==> src/rtl/bcd_addsub_serial.sv <==
// bcd_addsub_serial
// Digit-serial multi-digit BCD adder/subtractor. One digit slice is reused
// for every digit, LSD first. Subtraction adds the nine's complement of B
// plus one. A negative difference gets a second pass (FIX) that replaces
// the shadow result with its ten's complement, so the output is sign plus
// magnitude.
//
// Optional feature: define BCD_INPUT_CHECK_EN to check the operands for
// invalid digits (>9) when start is accepted. If any digit is invalid, err
// is set at DONE and result/carry/neg are forced to 0. When the macro is
// undefined, err is tied to 0.
//
// Ports:
//   clk    - system clock, rising edge
//   rst    - synchronous active-high reset
//   start  - operation request, accepted only while ready=1
//   op     - 0: A+B, 1: A-B (sampled with start)
//   a, b   - packed BCD operands, digit 0 in bits [3:0] (sampled with start)
//   ready  - high in IDLE
//   valid  - one-cycle pulse in DONE; result/flags are valid from then on
//   result - packed BCD result, held until the next valid
//   carry  - add overflow (A+B >= 10^DIGITS), 0 for subtract
//   neg    - subtract result negative (A < B), 0 for add
//   err    - invalid operand digit seen (BCD_INPUT_CHECK_EN only)
module bcd_addsub_serial #(
  parameter int DIGITS = 4
) (
  input  logic                clk,
  input  logic                rst,
  input  logic                start,
  input  logic                op,
  input  logic [4*DIGITS-1:0] a,
  input  logic [4*DIGITS-1:0] b,
  output logic                ready,
  output logic                valid,
  output logic [4*DIGITS-1:0] result,
  output logic                carry,
  output logic                neg,
  output logic                err
);

  localparam int W  = 4 * DIGITS;
  localparam int IW = (DIGITS > 1) ? $clog2(DIGITS) : 1;

  typedef enum logic [1:0] {IDLE, CALC, FIX, DONE} state_e;

  state_e          state_q, state_d;
  logic [W-1:0]    a_q, a_d, b_q, b_d;
  logic [W-1:0]    sh_q, sh_d;
  logic [W-1:0]    result_q, result_d;
  logic            op_q, op_d, c_q, c_d;
  logic            carry_q, carry_d, neg_q, neg_d;
  logic [IW-1:0]   idx_q, idx_d;
  logic            last_digit;

  // Digit slice signals
  logic [3:0] x, y, dig;
  logic [4:0] s;
  logic       cout;

`ifdef BCD_INPUT_CHECK_EN
  logic bad_q, bad_d, err_q, err_d;

  function automatic logic has_bad_digit(input logic [W-1:0] v);
    logic bad;
    bad = 1'b0;
    for (int i = 0; i < DIGITS; i++) begin
      if (v[4*i +: 4] > 4'd9) bad = 1'b1;
    end
    return bad;
  endfunction
`endif

  // Shared digit slice. In CALC it adds a_i to b_i or to (9 - b_i). In FIX it
  // computes (9 - r_i) + c. The operand registers shift right, so the
  // current digit is always in bits [3:0].
  always_comb begin
    // NOTE: every combinational output gets a default first; a path that
    // leaves one unassigned would infer a latch.
    x = a_q[3:0];
    y = op_q ? (4'd9 - b_q[3:0]) : b_q[3:0];
    if (state_q == FIX) begin
      x = 4'd9 - sh_q[3:0];
      y = 4'd0;
    end
    s    = {1'b0, x} + {1'b0, y} + {4'b0000, c_q};
    cout = (s > 5'd9);
    dig  = cout ? (s[3:0] + 4'd6) : s[3:0];
  end

  assign last_digit = (idx_q == IW'(DIGITS - 1));

  always_comb begin
    state_d  = state_q;
    a_d      = a_q;
    b_d      = b_q;
    sh_d     = sh_q;
    result_d = result_q;
    op_d     = op_q;
    c_d      = c_q;
    carry_d  = carry_q;
    neg_d    = neg_q;
    idx_d    = idx_q;
`ifdef BCD_INPUT_CHECK_EN
    bad_d    = bad_q;
    err_d    = err_q;
`endif

    case (state_q)
      IDLE: begin
        if (start) begin
          a_d     = a;
          b_d     = b;
          op_d    = op;
          c_d     = op;  // the +1 of the ten's complement of B
          idx_d   = '0;
          state_d = CALC;
`ifdef BCD_INPUT_CHECK_EN
          bad_d   = has_bad_digit(a) | has_bad_digit(b);
`endif
        end
      end

      CALC: begin
        // New digits enter at the top. After DIGITS shifts, the shadow
        // register holds the whole result in normal digit order.
        sh_d  = {dig, sh_q[W-1:4]};
        a_d   = a_q >> 4;
        b_d   = b_q >> 4;
        c_d   = cout;
        idx_d = idx_q + 1'b1;
        if (last_digit) begin
          if (!op_q || cout) begin
            result_d = sh_d;
            carry_d  = !op_q && cout;
            neg_d    = 1'b0;
            state_d  = DONE;
          end else begin
            // No final carry on subtract means A < B: negate the result
            idx_d   = '0;
            c_d     = 1'b1;
            state_d = FIX;
          end
        end
      end

      FIX: begin
        sh_d  = {dig, sh_q[W-1:4]};
        c_d   = cout;
        idx_d = idx_q + 1'b1;
        if (last_digit) begin
          result_d = sh_d;
          carry_d  = 1'b0;
          neg_d    = 1'b1;
          state_d  = DONE;
        end
      end

      DONE:    state_d = IDLE;
      default: state_d = IDLE;
    endcase

`ifdef BCD_INPUT_CHECK_EN
    // Applied on the edge that enters DONE, so it overrides the computed flags.
    if (state_d == DONE && state_q != DONE) begin
      err_d = bad_q;
      if (bad_q) begin
        result_d = '0;
        carry_d  = 1'b0;
        neg_d    = 1'b0;
      end
    end
`endif
  end

  always_ff @(posedge clk) begin
    // NOTE: all state uses non-blocking assignments so every register
    // samples its pre-edge value, whatever order the statements are in.
    if (rst) begin
      state_q  <= IDLE;
      a_q      <= '0;
      b_q      <= '0;
      sh_q     <= '0;
      result_q <= '0;
      op_q     <= 1'b0;
      c_q      <= 1'b0;
      carry_q  <= 1'b0;
      neg_q    <= 1'b0;
      idx_q    <= '0;
`ifdef BCD_INPUT_CHECK_EN
      bad_q    <= 1'b0;
      err_q    <= 1'b0;
`endif
    end else begin
      state_q  <= state_d;
      a_q      <= a_d;
      b_q      <= b_d;
      sh_q     <= sh_d;
      result_q <= result_d;
      op_q     <= op_d;
      c_q      <= c_d;
      carry_q  <= carry_d;
      neg_q    <= neg_d;
      idx_q    <= idx_d;
`ifdef BCD_INPUT_CHECK_EN
      bad_q    <= bad_d;
      err_q    <= err_d;
`endif
    end
  end

  assign ready  = (state_q == IDLE);
  assign valid  = (state_q == DONE);
  assign result = result_q;
  assign carry  = carry_q;
  assign neg    = neg_q;
`ifdef BCD_INPUT_CHECK_EN
  assign err    = err_q;
`else
  assign err    = 1'b0;
`endif

endmodule

==> config.mk <==
export PLATFORM = ihp-sg13g2
export DESIGN_NAME = bcd_addsub_serial
export DESIGN_NICKNAME = d
export VERILOG_FILES = /design/src/rtl/bcd_addsub_serial.sv
export SDC_FILE = /design/constraint.sdc
export NUM_CORES = 1
export LEC_CHECK = 0
export ABC_AREA = 1
export BUFFER_PORTS_ARGS = -buffer_cell sg13g2_buf_2
export CAP_MARGIN = 10
export CORE_MARGIN = 30
export CORE_UTILIZATION = 25
export DETAILED_ROUTE_END_ITERATION = 10
export PLACE_DENSITY = 0.49
export SETUP_SLACK_MARGIN = 0.3
export SYNTH_ARGS = -nofsm -noshare
export SYNTH_HDL_FRONTEND = slang
export SYNTH_SLANG_ARGS = --single-unit
==> constraint.sdc <==
create_clock -name clk -period 3.01 [get_ports clk]
set_input_delay 0.301 -clock clk [delete_from_list [all_inputs] [get_ports clk]]
set_output_delay 0.301 -clock clk [all_outputs]
set_load 0.005 [all_outputs]
== After elaboration in Yosys (flattened, before gate mapping) ==
Index checks and enable logic that the tools add are counted.

* Output and inout port bits: 21
* Bits of input ports: 36
* Bits in registers: 72
* Logic and storage cells: 71

* Reduce and logical (&&, ||, !) cells: 13
* Equal/unequal tests: 8
* Magnitude comparators: 1
* $add $sub $neg: 6
* Mux-type cells: 33

{| class="wikitable"
|+ Operator list
! kind !! number
|-
| one-hot mux 16 bit (2 select lines) || 3
|-
| 2-to-1 mux 16 bit || 5
|-
| 2-to-1 mux 4 bit || 4
|-
| 2-to-1 mux 2 bit || 6
|-
| 2-to-1 mux 1 bit || 10
|-
| != test 2 bit (second input constant) || 4
|-
| one-hot mux 2 bit (4 select lines) || 1
|-
| subtractor 4 bit (first input constant) || 2
|-
| equality test 2 bit (second input constant) || 3
|-
| one-hot mux 2 bit (3 select lines) || 1
|-
| AND reduction 2 bit || 3
|-
| adder 4 x 4 -> 5 bit || 1
|-
| adder 5 x 1 -> 5 bit || 1
|-
| > comparator 5 x 4 -> 1 bit (second input constant) || 1
|-
| adder 4 x 3 -> 4 bit (second input constant) || 1
|-
| one-hot mux 1 bit (2 select lines) || 2
|-
| AND reduction 4 bit || 1
|-
| nonzero test 2 bit || 2
|-
| one-hot mux 1 bit (3 select lines) || 1
|-
| AND reduction 3 bit || 1
|-
| nonzero test 3 bit || 1
|-
| adder 2 x 1 -> 2 bit (second input constant) || 1
|-
| equality test 2 x 1 -> 1 bit (second input constant) || 1
|-
| logical NOT 2 bit || 1
|-
| 4 further kinds || 4
|}

== Longest topological paths before layout ==
Gate-level depths: netlist of run 1.

* Depth after elaboration: 10
* Mapped depth: 19
* Gate-level depth less buffers: 17

== Least setup slack after synthesis of run 1 ==
OpenSTA, ideal clock, no wires.

* Path kind: register to register
* From: reg state_q[1]
* To: reg result_q[14], in the netlist result[14]
* Arrival time: 1.504 ns
* Required time: 2.891 ns
* Cell stages (with the launch flop): 20
* Clock period less this slack: 1.623 ns
* Path buffers: 3
* Path slack: 1.387 ns
* Cell sequence: dfrbpq_1 > buf_8 > nand2_2 > nand2_1 > nand2_2 > nor2_1 > a21oi_1 > o21ai_1 > nand2_1 > nand2_1 > nand2_1 > nand2_2 > nand2_2 > nand3_1 > buf_2 > nand3_1 > buf_4 > nand2b_1 > nand2_2 > nor2_2

* Cells in the longest elaborated chain, start to end: 9
* Elaborated cells on any way between the ends: 19
* Classes of those cells: add/sub: 3; order compare: 1; eq/ne: 5; mux: 7; reduce/logical: 3

{| class="wikitable"
|+ RTL lines
! item !! line !! text
|-
| from (decl) || 47 || <nowiki>state_e state_q, state_d;</nowiki>
|-
| from (signal assigned) || 195 || <nowiki>state_q <= state_d;</nowiki>
|-
| equality test 2 bit || 82, 109 ||
|-
| 2-to-1 mux 4 bit || 82 || <nowiki>if (state_q == FIX) begin</nowiki>
|-
| adder 4 x 4 -> 5 bit || 86 || <nowiki>s = {1'b0, x} + {1'b0, y} + {4'b0000, c_q};</nowiki>
|-
| adder 5 x 1 -> 5 bit || 86 ||
|-
| adder 4 x 3 -> 4 bit or > comparator 5 x 4 -> 1 bit (tied branches) || 88, 87 ||
|-
| 2-to-1 mux 4 bit || 88 || <nowiki>dig = cout ? (s[3:0] + 4'd6) : s[3:0];</nowiki>
|-
| 2-to-1 mux 16 bit || 133 || <nowiki>if (!op_q || cout) begin</nowiki>
|-
| 2-to-1 mux 16 bit || 132 || <nowiki>if (last_digit) begin</nowiki>
|-
| one-hot mux 16 bit (2 select lines) || 109 || <nowiki>case (state_q)</nowiki>
|-
| to (signal assigned) || 199 || <nowiki>result_q <= result_d;</nowiki>
|-
| to (decl) || 50 || <nowiki>logic [W-1:0] result_q, result_d;</nowiki>
|}

Several ways; a longest one is shown, not always the timed one. The select of a mux whose other input is x is not followed.
A chain may end at the register's enable or synchronous reset.

== Worst setup path after layout of run 1 ==
Same ends and word-level chain as after synthesis.

==> results of run 1 <==
## cell usage in the layout, fill, tap and decap left out, drive strengths merged, types with 9 or more instances in the layout
cell	n
buf	110
nor2b	29
nand2	43
a21oi	73
dfrbpq	72
nor2	58
nand4	13
inv	38
o21ai	49
a22oi	9
tiehi	72
## registers in the layout, summed over array words and instances (netlist names)
name     cells
a_q         16
neg          1
idx_q        2
state_q      2
result      16
sh_q        16
op_q         1
c_q          1
carry        1
b_q         16
## power groups by stage
stage               clock network, mW  registers, mW  logic [mW]
finish                           1.13           1.45       0.345
global route                     1.20           1.46       0.394
CTS                              1.16           1.46       0.348
detailed placement                  0           1.47       0.346
global placement                    0           1.47       0.345
floorplan                           0           1.45       0.258
## how the worst max path moves through the flow
stage                              endpoint  slack, ns  cells past startpoint
detailed placement   result[1]$_SDFFE_PP0P_       0.84                     17
CTS                  result[1]$_SDFFE_PP0P_       0.85                     17
finish              result[14]$_SDFFE_PP0P_       0.86                     16
global placement    result[14]$_SDFFE_PP0P_       0.97                     16
floorplan           result[14]$_SDFFE_PP0P_       1.39                     19
global route         result[3]$_SDFFE_PP0P_       0.53                     16
## final cells by class
| cell class | instances | area share (%) |
|---|---|---|
| timing repair buffer | 93 | 9.134 |
| clock inverter | 8 | 0.5134 |
| clock buffer | 17 | 8.834 |
| inverter | 30 | 1.947 |
| multi-input combinational | 302 | 31.74 |
| tie | 73 | 6.246 |
| sequential | 72 | 41.58 |
## through the flow
step                worst slack [ns]  std cells  util [%]  area [um^2]
global placement              0.9708        570     29.07         7689
finish                        0.8588        595     32.07         8482
global route                  0.5329        595     32.07         8482
CTS                           0.8457        595     32.07         8482
floorplan                      1.387        506         -         7169
detailed placement            0.8382        570     29.07         7689
## logic make-up after synthesis
logic type | count (synthesis) | synth area share, %
AOI/OAI and AO/OA | 131 | 18.10
DFF | 72 | 53.02
buffers and inverters | 59 | 6.300
and+or+nand+nor | 162 | 20.40
xor gates and xnor gates | 9 | 1.964
other | 2 | 0.2182
## worst max-delay path, cell delays in order (launching register included)
cell and delay [ns]:
dfrbpq_1 0.24, nand2_2 0.09, buf_1 0.14, nand2_1 0.07, nand2_2 0.05, nor2_1 0.09
a21oi_1 0.07, o21ai_1 0.14, xnor2_1 0.15, nand2_1 0.11, nand2_2 0.06, nand3_1 0.25
nand3_1 0.20, buf_1 0.21, nand2b_1 0.10, nand2_2 0.04, nor2_2 0.03
## layer usage
metal | vias up | GRT usage (%)
Metal1 | 1748 | -
Metal2 | 1346 | 8.720
Metal3 | 29 | 6.578
Metal4 | 0 | 0
Metal5 | - | 0
==> out/metrics.cfg, run 1 <==
[floorplan]
fp-row-count=43
coreArea_mm2=0.02645
die_w_um=223.1
nWellTaps=0
pin_count=57
die_h_um=223.1
die_area_mm2=0.04979
start_util_pct=25.16

[routing]
ant_nets=0
drc=0
viasPerCell=5.249
firstDrtPassIters=4
avgRoutedWirePerCell_um=22.40
wl_metal3_um=6411
wl_metal4_um=108
top_layer=Metal4
metal2Wirelength_um=6806
drtIter0Drc=108
vias=3123
routed_wl_um=13330

[flow_run]
drv_cap=0

[power_and_ir_drop]
p_per_area_mw_per_mm2=345.7
peakVddDrop_v=0.006073
pwr-share-clk_pct=38.6
swShare_pct=19.88
power.internal_mw=2.348
power.switching_uw=583.1
p_comb_share_pct=11.8
total_power_mw=2.933
seqPwrFrac_pct=49.6
leakagePower_nw=1156

[cells_and_area]
drive_gt1_share_pct=13.95
diodes=0
area_delta_synth_final_pct=27.49
fin_nets=625
regArea_mm2=0.003527
n_fill_cell=1799
multiInputGateArea_mm2=0.002693

[timing]
tightest_slew_ns=0.2884
rsz0062_at_grt=false
whs_ns=0.1682
fin_worst_skew_ns=0.003128
hold_viol=0
finalMaxSlewViolations=0
max_slew_margin_pct=88.50
period_needed_ns=2.151
max_freq_mhz=464.9
finalCritPeriodShare_pct=71.47
finalSetupViolations=0
tns_ns=0
fanout_violations=1

[global_route]
grt_max_degree=17
gr-usage-all-layers_pct=3.773
grt_pass1_wl_um=20920
grt_pass1_vias=3364
antenna_found_initial=0
grt.overflow.total=0

[synth]
synth_seq_cells=72
ys_seq_area_share_pct=53.02
yosys.area.top_type=dfrbpq_1
ys.flop_type=dfrbpq_1
postSynthCellCount=435
avgSynthCellArea_um2=15.30
ys.warnings.count=1
yosys-top-cells-area=dfrbpq_1 (53%), a21oi_1 (10%), o21ai_1 (6.7%), nor2_1 (6.2%), nand2_1 (4.1%)
yosysUniqueCellTypes=26
synth_top_area_share_pct=53.02
yosysMostFrequentCell=a21oi_1
synth_common_cells=a21oi_1 (73), dfrbpq_1 (72), nor2_1 (57), o21ai_1 (49), nand2_1 (38)
syn_area_mm2=0.006653

[clocking]
cts_root_buf=buf_8
clk_latency_ns=0.30
clkSlewWorstSetupHoldPaths_ns=0.03
htreeDepth=4
cts_tree=built
cts_resized=0
clock_sinks=72
cts_buffer_depth=2
ctsHoldBuffers=0
cts_setup_buffers=0
cts_buffers=17

[critical_path]
cp-start-kind=flip-flop
crit_type=reg -> reg
cp-startpoint=state_q[1]$_SDFFE_PP0P_
endpoint_kind=flip-flop
r2r_start=state_q[1]$_SDFFE_PP0P_
arrival_ns=2.33
crit_fanout=8
worst-r2r-setup-slack_ns=0.86
worstPathRequired_ns=3.19
rr_worst_depth=16
r2r_end=result[14]$_SDFFE_PP0P_

[outcome]
status=complete, but fails checks
violations=fanout limit

[place]
gp_congestion=0.5167
numPortBuffers=55
dp_hpwl_um=10820

[min_path]
hold_end=state_q[0]$_SDFFE_PP0P_
hp-class=in -> reg
hp-start=rst
hold_depth=2

Power figures use the tool's default switching activity.
==> run 2, diff against run 1 <==
clock period = 2.07 ns   (was 3.01 ns; I/O delays follow)
==> run 2 against run 1 <==
- the flow still finishes with violations (fanout limit)
- sequential share of layout area fell by 1.6 points
- register-to-register slack got worse by 0.49 ns
- worst hold slack got worse by 0.086 ns
- flip-flop and latch count did not move
- global-route usage rose by 0.081 points
- clock-buffer cell count did not move
- combinational power rose by 60%
- critical endpoint unchanged
- highest routed layer unchanged
==> out/metrics.cfg, run 2 (synthesis gave the netlist of run 1 again) <==
[global_route]
grt.overflow.total=0  ; unchanged
grt_max_degree=17  ; unchanged
gr-usage-all-layers_pct=3.853  ; +0.081 points
grt_pass1_vias=3386  ; +0.65%
antenna_found_initial=0  ; unchanged
grt_pass1_wl_um=21150  ; +1.1%

[timing]
fin_worst_skew_ns=0.003940  ; +0.0008119 ns
max_slew_margin_pct=88.68  ; +0.19 points
fin_ws_ns=0.3717  ; -0.4872 ns
max_freq_mhz=588.8  ; +27%
period_needed_ns=1.698  ; -0.4528 ns
rsz0062_at_grt=true
finalSetupViolations=0  ; unchanged
fanout_violations=1  ; unchanged
finalMaxSlewViolations=0  ; unchanged
hold_viol=0  ; unchanged
tightest_slew_ns=0.2837  ; -0.004706 ns
whs_ns=0.08226  ; -0.08592 ns
finalCritPeriodShare_pct=82.05  ; +11 points
tns_ns=0  ; unchanged

[min_path]
hp-start=rst
hp-class=in -> reg
hold_depth=2  ; unchanged
hold_end=c_q$_SDFFE_PP0P_

[clocking]
clock_sinks=72  ; unchanged
cts_buffer_depth=2  ; unchanged
htreeDepth=4  ; unchanged
clk_latency_ns=0.30  ; about the same
cts_buffers=17  ; unchanged
ctsHoldBuffers=0  ; unchanged
cts_root_buf=buf_8
clkSlewWorstSetupHoldPaths_ns=0.03  ; about the same
cts_tree=built

[cells_and_area]
area_delta_synth_final_pct=32.81
final_cell_mix=a21oi_1 (72), tiehi (72), dfrbpq_1 (69), buf_2 (55), o21ai_1 (49)
instances_no_fill=610  ; +2.5%
utilization_pct=33.41  ; +1.3 points
fin_nets=640  ; +2.4%
n_fill_cell=1794  ; -0.28%
design_area_mm2=0.008836  ; +4.2%
drive_gt1_share_pct=18.36  ; +4.4 points
diodes=0  ; unchanged

[place]
dp_hpwl_um=10780  ; -0.29%
gp_congestion=0.5182  ; +0.29%
dp_cells=574  ; +0.70%
pre_cts_ws_ns=0.1787  ; -0.6595 ns
numPortBuffers=55  ; unchanged
placed_cell_area_mm2=0.007720  ; +0.40%

[floorplan]
fp-row-count=43  ; unchanged
die_w_um=223.1  ; unchanged
start_util_pct=25.16  ; unchanged
nWellTaps=0  ; unchanged
pin_count=57  ; unchanged
die_area_mm2=0.04979  ; unchanged
die_h_um=223.1  ; unchanged
coreArea_mm2=0.02645  ; unchanged

[critical_path]
max_stage_delay_ns=0.19  ; -0.06 ns
arrival_ns=1.88  ; -0.45 ns
crit_family=simple AND/OR/NAND/NOR gates
worst-path-buf-inv=3  ; +1
critPathSlowestCell=dfrbpq_2
endpoint_kind=flip-flop
r2r_end=result[14]$_SDFFE_PP0P_
cp-start-kind=flip-flop
r2r_start=state_q[0]$_SDFFE_PP0P_
crit_chain=inv_4, nand2_2, nand3_1, nor2_2, a21oi_2, o21ai_1, nand2_2, nand2_2, nand2_2, nand2_2, nand2_2, nand3_1, nand3_1, buf_8, buf_8, nand2b_1, nand2_2, nor2_2
worstPathRequired_ns=2.25  ; -0.94 ns
worst-r2r-setup-slack_ns=0.37  ; -0.49 ns
crit_fanout=8  ; unchanged
crit_type=reg -> reg
path_common_cell=nand2_2
rr_worst_depth=18  ; +2

[routing]
ant_nets=0  ; unchanged
drc=0  ; unchanged
routed_wl_um=13700  ; +2.8%
avgRoutedWirePerCell_um=22.46  ; +0.29%
wl_metal4_um=110  ; +1.9%
viasPerCell=5.190  ; -1.1%
drtIter0Drc=78  ; -28%
firstDrtPassIters=4  ; unchanged
vias=3166  ; +1.4%
metal2Wirelength_um=7057  ; +3.7%
wl_metal3_um=6533  ; +1.9%

[flow_run]
drv_cap=0  ; unchanged

[power_and_ir_drop]
total_power_mw=4.324  ; +47%
leakagePower_nw=1138  ; -1.5%
peakVddDrop_v=0.005538  ; -8.8%
p_per_area_mw_per_mm2=489.3  ; +42%

[outcome]
violations=fanout limit
status=complete, but fails checks

-- run 2: cell types whose count changed in the layout (fill, tap and decap cells not counted), sizes merged --
cell,before,now
buf,110,125
-- run 2: worst reg2reg max path, stage delays in order (launching register included) --
cell	delay [ns]
dfrbpq_2	0.19
inv_4	0.03
nand2_2	0.07
nand3_1	0.14
nor2_2	0.10
a21oi_2	0.05
o21ai_1	0.17
nand2_2	0.09
nand2_2	0.05
nand2_2	0.05
nand2_2	0.05
nand2_2	0.06
nand3_1	0.08
nand3_1	0.12
buf_8	0.12
buf_8	0.08
nand2b_1	0.05
nand2_2	0.05
nor2_2	0.05
-- run 2: repair_timing --
action / CTS / global route
gates cloned: 0 / 0
gates resized for setup: 2 / 41
setup buffers: 2 / 9
pin swaps: 1 / 19
setup endpoints to repair: 16 / 21
-- run 2: worst max path at each step --
stage / start / to / slack, ns / cells after the start
finish: state_q[0]$_SDFFE_PP0P_ / result[14]$_SDFFE_PP0P_ / 0.37 / 18
global route: state_q[0]$_SDFFE_PP0P_ / result[14]$_SDFFE_PP0P_ / 0.23 / 18
CTS: state_q[1]$_SDFFE_PP0P_ / result[10]$_SDFFE_PP0P_ / 0.31 / 17
detailed placement: state_q[1]$_SDFFE_PP0P_ / result[10]$_SDFFE_PP0P_ / 0.18 / 17
global placement: state_q[1]$_SDFFE_PP0P_ / result[12]$_SDFFE_PP0P_ / 0.24 / 17
floorplan: state_q[1]$_SDFFE_PP0P_ / result[14]$_SDFFE_PP0P_ / 0.45 / 19
-- run 2: where the power goes --
group | switching (mW) | total, mW | internal, mW
clock | 0.486 | 1.65 | 1.17
combinational | 0.332 | 0.551 | 0.219
sequential | 0.0571 | 2.12 | 2.06
total | 0.876 | 4.32 | 3.45
-- run 2: final cells by class --
cell class	count	area, um^2	area share [%]
Sequential cell	72	3533	39.98
Timing Repair Buffer	108	1041	11.79
Clock inverter	8	43.55	0.4928
Multi-Input combinational cell	302	2756	31.19
Inverter	30	183.3	2.074
Tie cell	73	529.8	5.996
Clock buffer	17	749.3	8.480
-- run 2: layer usage --
metal | GRT usage [%] | up-vias | share of wire, %
Metal2 | 8.934 | 1366 | 52
Metal3 | 6.697 | 22 | 48
Metal5 | 0 | - | 0
Metal1 | - | 1778 | -
Metal4 | 0 | 0 | 0.80
